### src/rtl/pipe_adder_pkg.sv
// rtl/pipe_adder_pkg.sv - shared helpers for the segmented pipelined adder
// Stage-count function and configuration legality check used at elaboration.
package pipe_adder_pkg;

   function automatic int calc_nstg(input int width, input int seg);
      return width / seg;
   endfunction

   function automatic bit cfg_ok(input int width, input int seg);
      return (width >= 2) && (seg >= 1) && (seg <= width) && ((width % seg) == 0);
   endfunction

endpackage

### src/rtl/pipe_adder_seg.sv
// rtl/pipe_adder_seg.sv - one SEG-bit adder slice with registered sum and carry
// Holds its outputs while en is low.
module pipe_adder_seg #(
   parameter int SEG = 4
) (
   input  logic           clk,
   input  logic           rst,
   input  logic           en,
   input  logic [SEG-1:0] a,
   input  logic [SEG-1:0] b,
   input  logic           ci,
   output logic [SEG-1:0] sum,
   output logic           co
);

   logic [SEG:0] total;

   assign total = {1'b0, a} + {1'b0, b} + {{SEG{1'b0}}, ci};

   always_ff @(posedge clk or posedge rst) begin
      if (rst) begin
         sum <= '0;
         co  <= 1'b0;
      end else if (en) begin
         {co, sum} <= total;
      end
   end

endmodule

### src/rtl/pipe_adder.sv
// rtl/pipe_adder.sv - pipelined add/subtract, one SEG-bit segment per stage
// Inputs are skewed per segment, carries ripple stage to stage, sums are deskewed.
module pipe_adder
   import pipe_adder_pkg::*;
#(
   parameter int WIDTH = 8,
   parameter int SEG   = 4
) (
   input  logic             clk,
   input  logic             rst,
   input  logic             in_valid,
   input  logic [WIDTH-1:0] a,
   input  logic [WIDTH-1:0] b,
   input  logic             cin,
   input  logic             sub,
   input  logic             stall,
   output logic             out_valid,
   output logic [WIDTH-1:0] sum_out,
   output logic             c_out,
   output logic             ovf
);

   localparam int NSTG = calc_nstg(WIDTH, SEG);

   if (!cfg_ok(WIDTH, SEG)) begin : g_bad_cfg
      $error("pipe_adder: WIDTH must be >= 2 and a multiple of SEG");
   end

   logic            en;
   logic [NSTG-1:0] vld;
   logic [NSTG-1:0] cy;
   logic            msb_a_q;
   logic            msb_b_q;

   assign en = ~stall;

   always_ff @(posedge clk or posedge rst) begin
      if (rst) begin
         vld <= '0;
      end else if (en) begin
         vld[0] <= in_valid;
         for (int i = 1; i < NSTG; i++) begin
            vld[i] <= vld[i-1];
         end
      end
   end

   for (genvar k = 0; k < NSTG; k++) begin : g_stg
      localparam int DLY = NSTG - 1 - k;

      logic [SEG-1:0] a_sk;
      logic [SEG-1:0] b_sk;
      logic [SEG-1:0] b_eff;
      logic [SEG-1:0] seg_sum;
      logic           sub_sk;
      logic           ci;

      // sub rides the skew line with its segment so each stage inverts its own B bits
      if (k == 0) begin : g_in
         assign a_sk   = a[0 +: SEG];
         assign b_sk   = b[0 +: SEG];
         assign sub_sk = sub;
      end else begin : g_skew
         logic [SEG-1:0] a_sr   [k];
         logic [SEG-1:0] b_sr   [k];
         logic           sub_sr [k];

         always_ff @(posedge clk or posedge rst) begin
            if (rst) begin
               for (int i = 0; i < k; i++) begin
                  a_sr[i]   <= '0;
                  b_sr[i]   <= '0;
                  sub_sr[i] <= 1'b0;
               end
            end else if (en) begin
               a_sr[0]   <= a[k*SEG +: SEG];
               b_sr[0]   <= b[k*SEG +: SEG];
               sub_sr[0] <= sub;
               for (int i = 1; i < k; i++) begin
                  a_sr[i]   <= a_sr[i-1];
                  b_sr[i]   <= b_sr[i-1];
                  sub_sr[i] <= sub_sr[i-1];
               end
            end
         end

         assign a_sk   = a_sr[k-1];
         assign b_sk   = b_sr[k-1];
         assign sub_sk = sub_sr[k-1];
      end

      assign b_eff = b_sk ^ {SEG{sub_sk}};

      if (k == 0) begin : g_ci0
         assign ci = sub_sk | cin;
      end else begin : g_cin
         assign ci = cy[k-1];
      end

      pipe_adder_seg #(
         .SEG (SEG)
      ) u_seg (
         .clk (clk),
         .rst (rst),
         .en  (en),
         .a   (a_sk),
         .b   (b_eff),
         .ci  (ci),
         .sum (seg_sum),
         .co  (cy[k])
      );

      if (DLY == 0) begin : g_direct
         assign sum_out[k*SEG +: SEG] = seg_sum;
      end else begin : g_deskew
         logic [SEG-1:0] d_sr [DLY];

         always_ff @(posedge clk or posedge rst) begin
            if (rst) begin
               for (int i = 0; i < DLY; i++) begin
                  d_sr[i] <= '0;
               end
            end else if (en) begin
               d_sr[0] <= seg_sum;
               for (int i = 1; i < DLY; i++) begin
                  d_sr[i] <= d_sr[i-1];
               end
            end
         end

         assign sum_out[k*SEG +: SEG] = d_sr[DLY-1];
      end

      // MSB operand bits kept alongside the top slice to recover the carry into the MSB
      if (k == NSTG - 1) begin : g_msb
         always_ff @(posedge clk or posedge rst) begin
            if (rst) begin
               msb_a_q <= 1'b0;
               msb_b_q <= 1'b0;
            end else if (en) begin
               msb_a_q <= a_sk[SEG-1];
               msb_b_q <= b_eff[SEG-1];
            end
         end
      end
   end

   assign out_valid = vld[NSTG-1];
   assign c_out     = cy[NSTG-1];
   assign ovf       = msb_a_q ^ msb_b_q ^ sum_out[WIDTH-1] ^ c_out;

endmodule

### config.mk
export PLATFORM = ihp-sg13g2
export DESIGN_NAME = pipe_adder
export DESIGN_NICKNAME = d
export VERILOG_FILES = /design/src/rtl/pipe_adder_pkg.sv /design/src/rtl/pipe_adder_seg.sv /design/src/rtl/pipe_adder.sv
export SDC_FILE = /design/constraint.sdc
export NUM_CORES = 1
export LEC_CHECK = 0
export ABC_AREA = 1
export BUFFER_PORTS_ARGS = -buffer_cell sg13g2_buf_2
export CORE_ASPECT_RATIO = 0.9
export CORE_MARGIN = 20
export CORE_UTILIZATION = 50
export CTS_CLUSTER_DIAMETER = 40
export DETAILED_ROUTE_END_ITERATION = 6
export PLACE_DENSITY_LB_ADDON = 0.08
export SETUP_SLACK_MARGIN = 0.4
export SLEW_MARGIN = 20
export SYNTH_ARGS = -nofsm -noshare
export SYNTH_HDL_FRONTEND = slang
export SYNTH_HIERARCHICAL = 1
export SYNTH_SLANG_ARGS = --single-unit
### constraint.sdc
create_clock -name clk -period 1.9 [get_ports clk]
set_input_delay 0.095 -clock clk [delete_from_list [all_inputs] [get_ports clk]]
set_output_delay 0.095 -clock clk [all_outputs]
set_load 0.1 [all_outputs]
### After elaboration in Yosys (flattened, before gate mapping)

Cells that the tools add are included.

| word-level totals | value |
|---|---|
| register bits after elaboration | 27 |
| bits of input ports | 22 |
| output and inout port bits | 11 |
| word-level logic and storage cells | 21 |

| operators by class | value |
|---|---|
| add/subtract/negate cells | 4 |
| bitwise logic cells | 6 |

Operator list:

| kind | number |
|---|---|
| $add A4 B4 Y5 | 2 |
| $add A5 B1 Y5 | 2 |
| $xor A4 B4 Y4 | 2 |
| $xor A1 B1 Y1 | 3 |
| $or A1 B1 Y1 | 1 |

### Depth between registers and ports, before layout

Gate-level depths: netlist of run 1.

| logic depth | value |
|---|---|
| word-level depth | 3 |
| gate-level depth with buffers | 12 |
| mapped depth without buffers | 12 |

### By module

The synthesis of run 1 kept the hierarchy.

Modules (own cells, without submodules):

| module | instances | cells an instance | area each (µm²) | seq. area each (µm²) |
|---|---|---|---|---|
| pipe_adder | 1 | 64 | 1438.8 | 832.8 |
| pipe_adder_seg | 2 | 42 | 613.3 | 244.9 |

### Worst setup path after synthesis of run 1

Ideal clock, no wire load.

| timing path | value |
|---|---|
| kind | reg-to-output |
| start point | register g_stg[1].u_seg.sum[3] |
| end point | output port ovf |
| arrival | 1.123 ns |
| required time | 1.805 ns |
| slack | 0.682 ns |
| stages on the path, launching flop included | 4 |
| buffers on the path | 0 |
| cells stage by stage | dfrbpq_1 -> xnor2_1 -> nand2_1 -> nand2_1 |

| on the way | value |
|---|---|
| cells in the longest elaborated chain, start to end | 2 |

RTL lines:

| item | RTL line | RTL |
|---|---|---|
| from (decl) | pipe_adder_seg.sv:12 | `output logic [SEG-1:0] sum,` |
| from (signal assigned) | pipe_adder_seg.sv:25 | `{co, sum} <= total;` |
| $xor A1 B1 Y1 (2 in series) | pipe_adder.sv:150 | `assign ovf = msb_a_q ^ msb_b_q ^ sum_out[WIDTH-1] ^ c_out;` |
| to (decl) | pipe_adder.sv:20 | `output logic ovf` |

Every way passes these cells.

### Worst setup path after layout of run 1

| timing path | value |
|---|---|
| start point | register g_stg[1].g_skew.sub_sr |
| end point | register g_stg[1].u_seg.co |

| on the way | value |
|---|---|
| cells in the longest elaborated chain, start to end | 3 |

RTL lines:

| item | RTL line | RTL |
|---|---|---|
| from (decl) | pipe_adder.sv:66 | `logic sub_sr [k];` |
| from (signal, indexed assignment) | pipe_adder.sv:82 | `sub_sr[i] <= sub_sr[i-1];` |
| $xor A4 B4 Y4 | pipe_adder.sv:92 | `assign b_eff = b_sk ^ {SEG{sub_sk}};` |
| via g_stg[1].b_eff[0] | pipe_adder.sv:53 | `logic [SEG-1:0] b_eff;` |
| $add A4 B4 Y5 | pipe_adder_seg.sv:18 | `assign total = {1'b0, a} + {1'b0, b} + {{SEG{1'b0}}, ci};` |
| $add A5 B1 Y5 | pipe_adder_seg.sv:18 |  |
| to (signal assigned) | pipe_adder_seg.sv:25 |  |
| to (decl) | pipe_adder_seg.sv:13 | `output logic co` |

The timed path passes the listed nets, and every way through them passes these cells.
A chain may end at the register's enable or synchronous reset.

==> flow_summary.yaml, run 1 <==
status:
  outcome: "complete, no violations"
cts:
  clk_pin_slew_ns: 0.05
  cts_hold_buf: 0
  root_buffer: "buf_4"
  cts_setup_buffers: 0
  cts_max_level: 2
  clk_latency_ns: 0.19
  cts.repair.resized: 0
  clk_path_buf_depth: 2
  cts_made_buffers: 5
  cts.sinks: 27
  cts_tree: "built"
final_layout:
  antenna_cells: 0
  post-route-cell-area_um2: 2960
  syn2layout_area_growth_pct: 11.1
  final_common_cell: "buf_2"
  most-common-layout-cells: "buf_2 (32), dfrbpq_1 (27), nand2_1 (22), xor2_1 (15), nand2_2 (14)"
  fin_cells: 188
  fin_util: 0.600
  nets: 211
  drive_gt1_frac: 0.298
sta:
  hold_slack_ns: 0.0647
  rsz0062_at_grt: "no"
  setup_ws_ns: 0.781
  hold_viol_final: 0
  period_minus_slack_ns: 1.12
  fanout_violations: 0
  fmax_mhz: 894
  fin_tns_setup_ns: 0
  worst_pin_slew_ns: 0.216
  slew_viol_final: 0
  period_share: 0.589
  relSlewSlack: 0.914
  setup_viol: 0
  fin_skew_ns: 0.00479
yosys:
  ys.flop_type: "dfrbpq_1"
  synth_largest_area_cell: "dfrbpq_1"
  yosysTopAreaCellShare: 0.496
  syn_inst: 148
  synth_seq_cells: 27
  synth_nets: 170
  netlist_area_um2: 2670
  seq_area_frac_synth: 0.496
  yosys_warnings: 5
  yosys-top-cells-area: "dfrbpq_1 (50%), xor2_1 (8.2%), mux2_1 (6.8%)"
  synth.distinct_cells: 17
  syn_area_per_cell_um2: 18.0
detailed_routing:
  vias: 1010
  wl_metal4_um: 74
  viasPerCell: 5.37
  remaining_drc_errors: 0
  dr.pass1.iters: 4
  wl_metal2_mm: 2.11
  wl_metal3_mm: 1.74
  post_drt_wl_per_cell_um: 20.9
  ant_nets: 0
  routed_wl_mm: 3.93
  drt-initial-drc-count: 71
placed_design:
  dpl.cell_count: 182
  placed_cell_area_um2: 2880
  dp_hpwl_mm: 3.23
  place_congestion: 0.515
  port_buffers: 32
  pre_cts_ws_ns: 0.783
floorplanning:
  std_cell_rows: 17
  n_tap_cell: 0
  die_x_um: 117
  die_h_um: 109
  die_area_um2: 12800
  start_util: 0.540
  coreArea_um2: 4940
  pin_count: 33
min_path:
  min_path_type: "in2reg"
global_routing:
  grt_max_degree: 9
  grt_overflow: 0
  groute.usage.overall: 0.0445
  antenna_found_initial: 0
  grt_pass1_vias: 1057
  grt_pass1_wl_mm: 6.30
worst_setup_path:
  crit_path_top_delay_cell: "dfrbpq_1"
  worstSetupPathType: "reg2reg"
  crit_required_ns: 1.98
  critPathCaptureType: "register"
  cp.arrival_ns: 1.20
  crit_fanout: 5
  cpMostUsedCell: "nand2_2"
  max_stage_delay_ns: 0.25
  startpoint_type: "register"
  crit_chain: "xor2_1 -> nor2_2 -> o21ai_1 -> nand2_1 -> nand2_2 -> nand2_2 -> nand2_2 -> nand2_2 -> nand2_2 -> nand2_2 -> nand2_2"
job:
  cap_violations: 0
power:
  ir_worst_vdd_mv: 4.18
  total_power_mw: 1.69
  p_leak_nw: 140
  power.density_nw_per_um2: 570
[sequential cells by signal, indices dropped and copies added (netlist names)]
name	cells
msb_b_q	1
g_stg.g_skew.sub_sr	1
g_stg.u_seg/sum	8
msb_a_q	1
g_stg.b_sk	4
g_stg.u_seg/co	2
g_stg.a_sk	4
g_stg.g_deskew.d_sr	4
vld	2
[path summary, 6_finish.rpt]
| kind | startpoint | endpoint | slack [ns] | depth (start not counted) |
|---|---|---|---|---|
| setup / recovery | g_stg[1].g_skew.sub_sr | g_stg[1].u_seg/co | 0.78 | 11 |
| hold / removal | a[7] | g_stg[1].a_sk[3] | 0.06 | 3 |
| setup reg to reg | g_stg[1].g_skew.sub_sr | g_stg[1].u_seg/co | 0.78 | 11 |
| hold reg to reg | vld[1] | vld[1] | 0.30 | 2 |
| max in group asynchronous | rst | g_stg[1].b_sk[3] | 1.43 | 3 |
| min in group asynchronous | rst | g_stg[0].g_deskew.d_sr[3] | 0.19 | 2 |
[where the power goes]
group	internal, mW	switching [mW]	total [mW]
Combinational	0.158	0.384	0.542
Sequential	0.887	0.0451	0.932
Clock	0.0989	0.114	0.213
Total	1.14	0.543	1.69
[cells by family after synthesis]
group                     Yosys count  share of synthesized area
DFF                                27                      0.496
AOI/OAI and AO/OA                  14                     0.0477
buffers and inverters              18                     0.0762
xor gates and xnor gates           24                      0.131
muxes                              11                     0.0756
and+or+nand+nor                    54                      0.174
[worst max-delay path, delay by kind of cell (launching register included)]
family          cells  cell delay (ns)
compound gates      1             0.13
xor+xnor            1             0.17
simple gates        9             0.45
flops               1             0.25
[final cells by class]
cell class | instances | area, um2
Fill cell | 261 | 1970
Clock buffer | 5 | 72.6
Multi-Input combinational cell | 103 | 1140
Sequential cell | 27 | 1320
Inverter | 14 | 87.1
Clock inverter | 1 | 5.44
Timing Repair Buffer | 38 | 334
[cell usage after synthesis (2+ instances only)]
| cell type | n |
|---|---|
| nand2_2 | 14 |
| a21oi_1 | 9 |
| buf_8 | 3 |
| nand3_1 | 4 |
| nor2_2 | 2 |
| o21ai_1 | 5 |
| mux2_1 | 10 |
| inv_4 | 2 |
| dfrbpq_1 | 27 |
| nand2_1 | 22 |
| xor2_1 | 15 |
| nor2_1 | 9 |
| xnor2_1 | 9 |
| nand2b_1 | 3 |
| inv_1 | 12 |
[layer usage]
metal   share of wire  global-route usage
Metal5              0                   0
Metal4          0.019                   0
Metal3           0.44              0.0733
Metal2           0.54               0.109
Power figures use the tool's default switching activity.
==> run 2: changes to the inputs <==
--- a/config.mk
+++ b/config.mk
@@ -5,7 +5,7 @@
 export SDC_FILE = /design/constraint.sdc
 export NUM_CORES = 1
 export LEC_CHECK = 0
-export ABC_AREA = 1
+export ABC_AREA = 0
 export BUFFER_PORTS_ARGS = -buffer_cell sg13g2_buf_2
 export CORE_ASPECT_RATIO = 0.9
 export CORE_MARGIN = 20
==> constraint.sdc (replaced) <==
create_clock -name clk -period 1.1 [get_ports clk]
set_input_delay 0.055 -clock clk [delete_from_list [all_inputs] [get_ports clk]]
set_output_delay 0.055 -clock clk [all_outputs]
set_load 0.1 [all_outputs]
==> flow_summary.yaml, run 2 <==
cts:
  clk_latency_ns: 0.20
  clk_pin_slew_ns: 0.05
  cts.sinks: 27
  cts_made_buffers: 5
  root_buffer: "buf_4"
  clk_path_buf_depth: 2
  cts_tree: "built"
  cts_max_level: 2
sta:
  hold_slack_ns: 0.0435
  worst_pin_slew_ns: 0.219
  relSlewSlack: 0.913
  setup_ws_ns: 0.0396
  period_share: 0.964
  setup_viol: 0
  fanout_violations: 0
  fin_skew_ns: 0.00574
  hold_viol_final: 0
  period_minus_slack_ns: 1.06
  fmax_mhz: 943
  slew_viol_final: 0
  rsz0062_at_grt: "yes"
yosys:
  synth_largest_area_cell: "dfrbpq_1"
  yosys-top-cells-area: "dfrbpq_1 (48%), mux2_1 (9.8%), xor2_1 (6.8%)"
  synthTopCellsByCount: "dfrbpq_1 (27), mux2_1 (15), xor2_1 (13)"
  netlist_area_um2: 2780
  synth.most_common_cell: "dfrbpq_1"
  yosys_warnings: 5
  synth_seq_cells: 27
  synth_nets: 166
  synth.distinct_cells: 23
  syn_area_per_cell_um2: 19.3
  seq_area_frac_synth: 0.476
  syn_inst: 144
  ys.flop_type: "dfrbpq_1"
  yosysTopAreaCellShare: 0.476
final_layout:
  largest_reg_flops: 8
  syn2layout_area_growth_pct: 23.7
  post-route-cell-area_um2: 3430
  regMostFlops: "g_stg.u_seg/sum"
  fillers: 238
  drive_gt1_frac: 0.348
  nets: 233
  most-common-layout-cells: "buf_2 (36), buf_1 (22), dfrbpq_1 (17), mux2_1 (15), xor2_1 (13)"
  antenna_cells: 0
  final_common_cell: "buf_2"
placed_design:
  port_buffers: 32
  placed_cell_area_um2: 3030
  pre_cts_ws_ns: 0.0248
  place_congestion: 0.499
  dp_hpwl_mm: 3.66
job:
  cap_violations: 0
worst_setup_path:
  startpoint_type: "register"
  worstReg2RegStart: "g_stg[1].g_skew.sub_sr"
  worstRegToRegCells: 6
  cp.arrival_ns: 1.14
  crit_required_ns: 1.18
  crit_fanout: 5
  r2r_slack_ns: 0.04
  rr_endpoint: "g_stg[1].u_seg/co"
  worstSetupPathType: "reg2reg"
  critPathCaptureType: "register"
global_routing:
  antenna_found_initial: 0
  groute.usage.overall: 0.0526
  grt_pass1_vias: 1239
  grt_overflow: 0
  grt_max_degree: 9
  grt_pass1_wl_mm: 7.60
detailed_routing:
  wl_metal4_um: 231
  drt-initial-drc-count: 76
  remaining_drc_errors: 0
  viasPerCell: 5.81
  ant_nets: 0
  post_drt_wl_per_cell_um: 24.1
  wl_metal2_mm: 2.59
  wl_metal3_mm: 2.24
  dr.pass1.iters: 5
  vias: 1220
  routed_wl_mm: 5.06
power:
  p_clk_frac: 0.107
  power.density_nw_per_um2: 995
  seqPwrFrac: 0.497
  power.switching_mw: 1.15
  p_leak_nw: 124
  swShare: 0.338
  pwr-share-comb: 0.395
  ir_worst_vdd_mv: 4.79
  total_power_mw: 3.42
  internal-power_mw: 2.26
floorplanning:
  die_x_um: 119
  coreArea_um2: 5030
  n_tap_cell: 0
  start_util: 0.552
  die_area_um2: 13100
  die_h_um: 111
  pin_count: 33
  std_cell_rows: 17
min_path:
  hold_depth: 2
  holdPathEnd: "g_stg[1].b_sk[1]"
  min_path_type: "in2reg"
  holdCritStartpoint: "b[5]"
status:
  outcome: "complete, no violations"
-- run 2: cell count changes after synthesis, sizes merged, moves of 3 or more --
cell / previous run / this run
o21ai: 5 / 8
nand2b: 3 / 0
nand2: 36 / 6
and2: 0 / 4
mux2: 11 / 21
inv: 14 / 10
a21oi: 9 / 4
nand4: 0 / 4
or2: 0 / 5
a22oi: 0 / 4
-- run 2: repair_timing --
action	in CTS	in global routing
cloned	0	0
pin swaps	13	15
resized for setup	13	8
setup endpoints to repair	11	14
setup buffers	15	10
hold buffers	0	0
-- run 2: stage by stage --
step / instances / utilization / TNS, ns
after floorplan: 144 / - / -0.0873
after global placement: 179 / 0.603 / 0
after detailed placement: 179 / 0.603 / 0
after CTS: 200 / 0.660 / 0
after global routing: 210 / 0.683 / -0.0421
final: 210 / 0.683 / 0
-- run 2: worst max-delay path, stage by stage (launching register included) --
cell and delay (ns):
dfrbpq_2 0.21, buf_2 0.09, xor2_1 0.21, buf_1 0.13, inv_1 0.03, a221oi_1 0.16
or2_1 0.11
-- run 2: how the worst max path moves through the flow --
stage / startpoint / to / slack (ns) / cells past startpoint
3_5_place_dp: g_stg[1].g_skew.sub_sr / g_stg[1].u_seg/co / 0.02 / 5
5_1_grt: g_stg[1].g_skew.sub_sr / g_stg[1].u_seg/co / -0.02 / 6
2_1_floorplan: g_stg[1].u_seg/sum[3] / ovf / -0.09 / 2
4_1_cts: g_stg[1].g_skew.sub_sr / g_stg[1].u_seg/co / 0.1 / 6
6_report: g_stg[1].g_skew.sub_sr / g_stg[1].u_seg/co / 0.04 / 6
3_3_place_gp: g_stg[1].g_skew.sub_sr / g_stg[1].u_seg/co / 0.07 / 5
-- run 2: cells by family after synthesis --
kind of cell,after synthesis,share of synthesized area
buffers and inverters,14,0.0588
DFF,27,0.476
AOI/OAI and AO/OA,20,0.0784
and+or+nand+nor,39,0.125
xor gates and xnor gates,23,0.120
muxes,21,0.141
-- run 2: layout make-up --
cell class,count,area (um2),area share
clock buffer,5,72.6,0.0211
sequential,27,1340,0.391
inverter,10,59.9,0.0174
multi-input combinational,103,1320,0.385
timing repair buffer,64,631,0.184
clock inverter,1,5.44,0.00159
-- run 2: power groups by stage --
stage	Combinational [mW]	Clock, mW	Sequential, mW
5_1_grt	1.42	0.408	1.72
6_report	1.35	0.366	1.70
2_1_floorplan	0.524	0	2.13
3_5_place_dp	1.16	0	1.72
3_3_place_gp	1.15	0	1.71
4_1_cts	1.28	0.376	1.71
-- run 2: per-layer routing --
metal | global-route usage | share of wire
Metal5 | 0 | 0
Metal4 | 0.000723 | 0.046
Metal3 | 0.0869 | 0.44
Metal2 | 0.128 | 0.51
